--- src/rtl/debug_exec_ctrl.sv ---
// debug_exec_ctrl: UART-driven load/run/step controller for the MIPS pipeline (optional watchdog: CYCLE_LIMIT_EN)
module debug_exec_ctrl #(
    parameter int NB_DATA = 32,
    parameter int NB_BYTE = 8,
    parameter int NB_ADDR = 10,
    parameter logic [NB_DATA-1:0] HALT_INSTR = 32'hFFFF_FFFF
`ifdef CYCLE_LIMIT_EN
    ,
    parameter logic [NB_DATA-1:0] MAX_CYCLES = 32'd1024
`endif
) (
    input  logic               i_clock,
    input  logic               i_reset,
    input  logic [NB_BYTE-1:0] i_rx_data,
    input  logic               i_rx_done,
    input  logic [NB_DATA-1:0] i_instruction,
    output logic               o_valid,
    output logic               o_pipe_reset,
    output logic               o_imem_wr_en,
    output logic [NB_ADDR-1:0] o_imem_wr_addr,
    output logic [NB_DATA-1:0] o_imem_wr_data,
    output logic               o_halted,
    output logic               o_load_ovf,
    output logic [NB_DATA-1:0] o_cycle_count,
`ifdef CYCLE_LIMIT_EN
    output logic               o_timeout,
`endif
    output logic [2:0]         o_state
);
    localparam logic [2:0] S_IDLE = 3'd0;
    localparam logic [2:0] S_LOAD = 3'd1;
    localparam logic [2:0] S_RUN  = 3'd2;
    localparam logic [2:0] S_STEP = 3'd3;
    localparam logic [2:0] S_DONE = 3'd4;
    localparam logic [NB_BYTE-1:0] CMD_L = 8'h4C;
    localparam logic [NB_BYTE-1:0] CMD_C = 8'h43;
    localparam logic [NB_BYTE-1:0] CMD_S = 8'h53;
    localparam logic [NB_BYTE-1:0] CMD_N = 8'h4E;
    localparam logic [NB_BYTE-1:0] CMD_E = 8'h45;
    localparam logic [NB_BYTE-1:0] CMD_R = 8'h52;

    logic [2:0]         state_q, state_d;
    logic               valid_q, valid_d;
    logic               pipe_reset_q, pipe_reset_d;
    logic               halted_q, halted_d;
    logic               ovf_q, ovf_d;
    logic               wr_en_q, wr_en_d;
    logic [NB_ADDR-1:0] addr_q, addr_d;
    logic [NB_DATA-1:0] data_q, data_d;
    logic [NB_DATA-1:0] count_q, count_d, count_inc;
    logic [1:0]         nbyte_q, nbyte_d;
    logic [NB_DATA-1:0] word;
    logic rx_l, rx_c, rx_s, rx_n, rx_e, rx_r;
    logic load_start, start, abort, halt_hit, word_done, timeout_hit;

    assign rx_l = i_rx_done && i_rx_data == CMD_L;
    assign rx_c = i_rx_done && i_rx_data == CMD_C;
    assign rx_s = i_rx_done && i_rx_data == CMD_S;
    assign rx_n = i_rx_done && i_rx_data == CMD_N;
    assign rx_e = i_rx_done && i_rx_data == CMD_E;
    assign rx_r = i_rx_done && i_rx_data == CMD_R;

    assign load_start = state_q == S_IDLE && rx_l;
    assign start      = (state_q == S_IDLE || state_q == S_DONE) && (rx_c || rx_s);
    assign abort      = rx_r && state_q inside {S_RUN, S_STEP, S_DONE};
    assign halt_hit   = state_q inside {S_RUN, S_STEP} && valid_q && i_instruction == HALT_INSTR;
    assign word       = {data_q[NB_DATA-NB_BYTE-1:0], i_rx_data};
    assign word_done  = state_q == S_LOAD && i_rx_done && nbyte_q == 2'd3;
    assign count_inc  = (valid_q && count_q != '1) ? count_q + NB_DATA'(1) : count_q;

`ifdef CYCLE_LIMIT_EN
    logic timeout_q, timeout_d;
    assign timeout_hit = state_q == S_RUN && valid_q && count_inc == MAX_CYCLES;
    assign timeout_d   = start ? 1'b0 : (timeout_hit && !halt_hit && !abort) || timeout_q;
    always_ff @(posedge i_clock) begin
        if (i_reset) timeout_q <= 1'b0;
        else timeout_q <= timeout_d;
    end
    assign o_timeout = timeout_q;
`else
    assign timeout_hit = 1'b0;
`endif

    always_ff @(posedge i_clock) begin
        if (i_reset) state_q <= S_IDLE;
        else state_q <= state_d;
    end

    always_comb begin
        state_d = state_q;
        case (state_q)
            S_IDLE:  state_d = rx_l ? S_LOAD : rx_c ? S_RUN : rx_s ? S_STEP : S_IDLE;
            S_LOAD:  state_d = (word_done && word == HALT_INSTR) ? S_IDLE : S_LOAD;
            S_RUN:   state_d = abort ? S_IDLE : (halt_hit || timeout_hit) ? S_DONE : S_RUN;
            S_STEP:  state_d = abort ? S_IDLE : halt_hit ? S_DONE : rx_e ? S_IDLE : S_STEP;
            S_DONE:  state_d = abort ? S_IDLE : rx_c ? S_RUN : rx_s ? S_STEP : S_DONE;
            default: state_d = S_IDLE;
        endcase
    end

    // A step pulse only launches from a quiet cycle, so a repeated 'N' during the pulse is dropped
    always_comb begin
        valid_d      = state_d == S_RUN || (state_q == S_STEP && state_d == S_STEP && rx_n && !valid_q);
        pipe_reset_d = abort;
        halted_d     = start ? 1'b0 : (halt_hit && !abort) || halted_q;
        count_d      = start ? '0 : count_inc;
        nbyte_d      = load_start ? 2'd0 : (state_q == S_LOAD && i_rx_done) ? nbyte_q + 2'd1 : nbyte_q;
        data_d       = (state_q == S_LOAD && i_rx_done) ? word : data_q;
        wr_en_d      = word_done;
        addr_d       = load_start ? '0 : wr_en_q ? addr_q + NB_ADDR'(1) : addr_q;
        ovf_d        = load_start ? 1'b0 : (wr_en_q && addr_q == '1) || ovf_q;
    end

    always_ff @(posedge i_clock) begin
        if (i_reset) begin
            valid_q      <= 1'b0;
            pipe_reset_q <= 1'b0;
            halted_q     <= 1'b0;
            ovf_q        <= 1'b0;
            wr_en_q      <= 1'b0;
            addr_q       <= '0;
            data_q       <= '0;
            count_q      <= '0;
            nbyte_q      <= 2'd0;
        end else begin
            valid_q      <= valid_d;
            pipe_reset_q <= pipe_reset_d;
            halted_q     <= halted_d;
            ovf_q        <= ovf_d;
            wr_en_q      <= wr_en_d;
            addr_q       <= addr_d;
            data_q       <= data_d;
            count_q      <= count_d;
            nbyte_q      <= nbyte_d;
        end
    end

    assign o_valid        = valid_q;
    assign o_pipe_reset   = pipe_reset_q;
    assign o_imem_wr_en   = wr_en_q;
    assign o_imem_wr_addr = addr_q;
    assign o_imem_wr_data = data_q;
    assign o_halted       = halted_q;
    assign o_load_ovf     = ovf_q;
    assign o_cycle_count  = count_q;
    assign o_state        = state_q;
endmodule
--- config.mk ---
export PLATFORM = asap7
export DESIGN_NAME = debug_exec_ctrl
export DESIGN_NICKNAME = d
export VERILOG_FILES = /design/src/rtl/debug_exec_ctrl.sv
export SDC_FILE = /design/constraint.sdc
export NUM_CORES = 1
export LEC_CHECK = 0
export ABC_AREA = 0
export BUFFER_PORTS_ARGS = -buffer_cell BUFx2_ASAP7_75t_R
export CAP_MARGIN = 5
export CORE_AREA = 1 1 14 14.2
export CORNER = TC
export CTS_CLUSTER_DIAMETER = 25
export DETAILED_ROUTE_END_ITERATION = 6
export DIE_AREA = 0 0 15 15.2
export GPL_ROUTABILITY_DRIVEN = 0
export PLACE_DENSITY_LB_ADDON = 0.08
export REMOVE_ABC_BUFFERS = 1
export SLEW_MARGIN = 0
export SYNTH_ARGS = -nofsm -noshare
export SYNTH_HDL_FRONTEND = slang
export SYNTH_SLANG_ARGS = --single-unit
--- constraint.sdc ---
# times in ps, capacitances in fF
create_clock -name i_clock -period 760 [get_ports i_clock]
set_input_delay 0 -clock i_clock [delete_from_list [all_inputs] [get_ports i_clock]]
set_output_delay 0 -clock i_clock [all_outputs]
set_load 2 [all_outputs]
==> impl_metrics.yaml, run 1 <==
floorplanning:
  pin_count: 125
  core.rowCount: 48
  fp.dieW_microns: 15
  dieArea_sq_um: 228.0
  chipHeight_microns: 15.20
  start_util_pct: 34.19
  fp.coreArea_sq_um: 168.0
clocking:
  clk_latency_ps: 65
  cts_setup_buffers: 0
  cts_sinks: 84
  cts_tree: "built"
  clk_transition_reported_paths_ps: 27
  clockRootBuffer: "BUFx4"
  cts_buffers: 9
  htreeDepth: 3
  clockBufferDepth: 2
sta:
  max_slew_margin_pct: 27.43
  grt_setup_unrepaired: "false"
  finalCritPeriodShare_pct: 53.46
  fmax_ghz: 2.461
  setup_viol: 0
  setup_ws_ps: 353.7
  worst_pin_slew_ps: 232.2
  report.final.slew_viol_count: 0
  tns_ps: 0
  fin_crit_ps: 406.3
  hold_ws_ps: 4.778
  skew_ps: 4.641
  finalHoldViolCount: 0
power_and_ir_drop:
  internal_power_w: 0.0001844
  power_switching_w: 0.00005343
  ir_drop_mv: 0.8527
  combinationalPowerShare_pct: 4.6
  leakagePower_nw: 70.71
  powerDensity_mw_per_mm2: 3317
  switching_share_pct: 22.46
  power.share.sequential_pct: 54.8
  clock_power_share_pct: 40.6
critical_path:
  end_kind: "register"
  worst-path-max-fanout: 67
  cp_data_arrival_time_ps: 462
  critPathLaunchType: "register"
  crit_required_ps: 816
  criticalPathCategory: "reg2reg"
drt:
  wl_mm: 1.242
  dr.pass1.iters: 3
  drc_errors: 0
  vias: 4413
  wire_per_inst_microns: 1.764
  avgViaCountPerCell: 6.268
  postRouteAntennaNets: 0
  drtIter0Drc: 119
yosys:
  ys_ff_latch: 84
  netlist_instances: 462
  syn_area_per_cell_sq_um: 0.1243
  synthesis.area_sq_um: 57.43
  ys_seq_area_share_pct: 42.65
  synth_cell_types: 31
  async_reset_ff_share_pct: 0
  synthFlopType: "DFFHQNx1"
  yosys_warnings: 1
global_route:
  track_usage_pct: 6.628
  grt_pass1_vias: 4308
  grt_max_degree: 68
  grt_overflow: 0
  grt_pass1_wl_mm: 1.977
finish:
  fillers: 914
  multi_input_area_sq_um: 27.09
  layout_common_cells: "150 x BUFx2, 98 x INVx1, 84 x DFFHQNx1"
  drive_gt1_share_pct: 40.30
  final_cells: 704
  final-seq-area_sq_um: 24.49
  diodes: 0
  nNetsFinal: 646
  mostFrequentLayoutCell: "BUFx2"
  area_growth_pct: 24.90
placement:
  place_ws_ps: 379.2
  port_buffers: 124
  place_inst: 663
  hpwl_microns: 926.4
worst_hold_path:
  hp-class: "in2reg"
status:
  status: "complete, no violations"
run:
  maxCapViolCount: 0
[per-layer routing]
metal  GRT usage, %  vias up  routed length, microns
M7                0        -                       0
M6                0        0                       0
M5            2.899        0                      57
M4            3.143       67                     119
M3            12.14      226                     552
M2            14.47     2300                     511
M1                -     1820                       -
[path summary, 6_finish.rpt]
path,start,to,slack (ps),depth (start not counted)
setup / recovery,o_state[2],o_state[0],354,8
hold / removal,i_rx_data[4],o_imem_wr_data[4],5,4
setup reg to reg,o_state[2],o_state[0],354,8
hold reg to reg,o_load_ovf,o_load_ovf,56,1
[final cells by class]
class,count,share of cell area [%]
multi-input cells,260,37.76
flip-flops and latches,84,34.15
repair buffers,150,15.26
inverters,98,5.976
well taps,96,3.902
clock buffers,13,2.561
clock inverters,3,0.3862
[flip-flops by register name, summed over array words and instances (netlist names)]
register,count
nbyte_q,2
o_cycle_count,32
o_halted,1
o_imem_wr_addr,10
o_imem_wr_data,32
o_imem_wr_en,1
o_load_ovf,1
o_pipe_reset,1
o_state,3
o_valid,1
[cell usage after synthesis (6+ instances only)]
library cell	instances	area (sq um)
INVx1	98	4.287
AND4x1	17	1.735
OR4x1	13	1.327
OA21x2	6	0.6124
OA211x2	38	4.432
OR5x1	9	1.050
NOR2x1	11	0.9623
OR2x2	6	0.5249
AND2x2	14	1.225
BUFx2	17	1.239
OR3x1	21	1.837
XNOR2x2	10	1.604
NAND2x1	47	4.112
OAI21x1	14	1.633
AND5x1	6	0.6998
AND3x1	26	2.274
DFFHQNx1	84	24.49
[per-stage QoR]
| step | cell area, sq um | total power [W] | util [%] |
|---|---|---|---|
| floorplan | 55.87 | 0.0001398 | - |
| global placement | 67.80 | 0.0001453 | 40.36 |
| detailed placement | 67.80 | 0.0001453 | 40.36 |
| CTS | 71.66 | 0.0002397 | 42.66 |
| global route | 71.73 | 0.0002439 | 42.71 |
| finish | 71.73 | 0.0002379 | 42.71 |
[cells by family after synthesis]
family / share of synthesized area (%)
AOI/OAI and AO/OA: 14.57
xor gates and xnor gates: 3.681
buffers and inverters: 10.18
DFF: 42.65
and+or+nand+nor: 28.92
[power groups by stage]
stage | registers, W | clock network (W) | logic, W
after global routing | 0.000130 | 0.000102 | 0.0000116
final | 0.000130 | 0.0000966 | 0.0000110
after CTS | 0.000130 | 0.0000983 | 0.0000110
after global placement | 0.000136 | 0 | 0.00000918
after floorplan | 0.000136 | 0 | 0.00000374
after detailed placement | 0.000136 | 0 | 0.00000924
[what timing repair did]
item                      4_1_cts  5_1_grt
hold endpoints to repair       12        1
resized for setup               0        0
hold buffers                   24        1
[critical path, cell delays in order, from the launching register on]
cell	delay [ps]
DFFHQNx1	81
INVx1	33
OR4x1	22
BUFx3	87
NOR3x1	66
AO31x2	27
OA211x2	39
NOR2x1	11
BUFx2	18
Note: power is estimated with default switching activity, not from simulation.
==> run 2, diff against run 1 <==
- clock period: 760 -> 355 ps (I/O delays scaled with it)
==> impl_metrics.yaml, run 2 (same netlist as run 1, synthesis figures left out) <==
finish:
  area_growth_pct: 26.78
  layout_common_cells: "151 x BUFx2, 98 x INVx1, 84 x DFFHQNx1"
  mostFrequentLayoutCell: "BUFx2"
  postLayoutCellArea_sq_um: 72.81
  nNetsFinal: 660
  diodes: 0
  drive_gt1_share_pct: 41.64
  fillers: 936
power_and_ir_drop:
  p_total_w: 0.0004967
  power_switching_w: 0.0001079
  leakagePower_nw: 73.19
  ir_drop_mv: 1.724
  combinationalPowerShare_pct: 4.8
  powerDensity_mw_per_mm2: 6822
  power.share.sequential_pct: 56.2
  clock_power_share_pct: 39.0
  switching_share_pct: 21.71
  internal_power_w: 0.0003888
placement:
  hpwl_microns: 939.3
  port_buffers: 124
  placed_area_sq_um: 69.02
sta:
  fin_crit_ps: 332.9
  grt_setup_unrepaired: "false"
  worst_pin_slew_ps: 190.1
  setup_viol: 0
  finalHoldViolCount: 0
  max_slew_margin_pct: 40.59
  fmax_ghz: 3.004
  skew_ps: 4.426
  finalCritPeriodShare_pct: 93.78
  report.final.slew_viol_count: 0
floorplanning:
  fp.coreArea_sq_um: 168.0
  fp.dieW_microns: 15
  chipHeight_microns: 15.20
  pin_count: 125
  start_util_pct: 34.19
  core.rowCount: 48
  dieArea_sq_um: 228.0
critical_path:
  crit_required_ps: 408
  reg2reg_from: "o_cycle_count[3]"
  cp_data_arrival_time_ps: 386
  critPathLaunchType: "register"
  regToRegSetupSlack_ps: 22
  worst-path-max-fanout: 16
  end_kind: "register"
  slowest_stage: "OR5x1"
  cpPeakStageDelay_ps: 64
  reg2reg_depth: 6
  criticalPathCategory: "reg2reg"
  reg2reg_to: "o_cycle_count[18]"
  cp_cell_sequence: "OR5x1 > OR3x1 > NOR3x2 > OR5x1 > OR3x1 > AND3x1"
global_route:
  grt_overflow: 0
  grt_pass1_vias: 4427
  track_usage_pct: 6.751
  grt_max_degree: 45
  grt_pass1_wl_mm: 2.023
drt:
  m3_wirelength_microns: 528
  wl_m2_microns: 530
  dr.max_layer_used: "M5"
  m4_length_microns: 112
  vias: 4408
  drtIter0Drc: 127
  drc_errors: 0
  wl_mm: 1.233
  dr.pass1.iters: 4
  wire_per_inst_microns: 1.717
  postRouteAntennaNets: 0
  avgViaCountPerCell: 6.139
clocking:
  cts_tree: "built"
  cts_sinks: 84
  clockBufferDepth: 2
  clk_latency_ps: 64
  cts_buffers: 9
  clockRootBuffer: "BUFx4"
  post_cts_resized: 0
  clk_transition_reported_paths_ps: 26
  htreeDepth: 3
run:
  maxCapViolCount: 0
worst_hold_path:
  hold_path_end: "o_valid"
  hp-class: "in2reg"
  hold_depth: 5
  min-delay-start: "i_rx_data[4]"
status:
  status: "complete, no violations"
[run 2: changes by cell type in the layout (fill, tap and decap cells not counted), sizes merged]
cell  before  now
INV      101  100
BUF      163  178
[run 2: metal layers]
layer  track usage, %  vias to the layer above
M1                  -                     1847
M2              15.13                     2270
M3              12.09                      227
M4              3.092                       64
M5              2.989                        0
M6                  0                        0
M7                  0                        -
[run 2: final cells by class]
| type | count | area, sq um | share of cell area, % |
|---|---|---|---|
| Clock buffer | 14 | 1.823 | 2.503 |
| Timing Repair Buffer | 164 | 12.17 | 16.72 |
| Tap cell | 96 | 2.799 | 3.845 |
| Multi-Input combinational cell | 260 | 27.09 | 37.20 |
| Sequential cell | 84 | 24.49 | 33.64 |
| Inverter | 98 | 4.287 | 5.887 |
| Clock inverter | 2 | 0.1458 | 0.2002 |
[run 2: power by group through the flow]
stage	clock, W	sequential [W]	combinational [W]
2_1_floorplan	0	0.000291	0.00000797
3_3_place_gp	0	0.000291	0.0000198
6_report	0.000194	0.000279	0.0000239
4_1_cts	0.000198	0.000279	0.0000237
5_1_grt	0.000207	0.000279	0.0000255
3_5_place_dp	0	0.000291	0.0000200
[run 2: repair_timing]
action / CTS / global route
hold buffers: 23 / 2
endpoints found under the hold margin: 12 / 2
setup buffers: 0 / 0
[run 2: worst max-delay path by stage]
stage / from / to
floorplan: o_state[2] / o_state[0]
global placement: o_cycle_count[3] / o_cycle_count[18]
detailed placement: o_cycle_count[3] / o_cycle_count[18]
CTS: o_cycle_count[3] / o_cycle_count[18]
global route: o_cycle_count[3] / o_cycle_count[18]
finish: o_cycle_count[3] / o_cycle_count[18]
[run 2: critical path, delay by kind of cell, from the launching register on]
family,cells,cell delay [ps]
simple gates,6,256
flops,1,63
[run 2: per-stage QoR]
stage / instances / hold WS, ps / setup slack, ps / setup TNS, ps / util, %
detailed placement: 677 / 29.32 / 21.69 / 0 / 41.09
floorplan: 442 / -3.295 / -166.3 / -2607 / -
global placement: 677 / 29.39 / 25.28 / 0 / 41.09
CTS: 716 / 0.01106 / 20.73 / 0 / 43.26
global route: 718 / 2.930 / 5.992 / 0 / 43.35
finish: 718 / 5.060 / 22.07 / 0 / 43.35
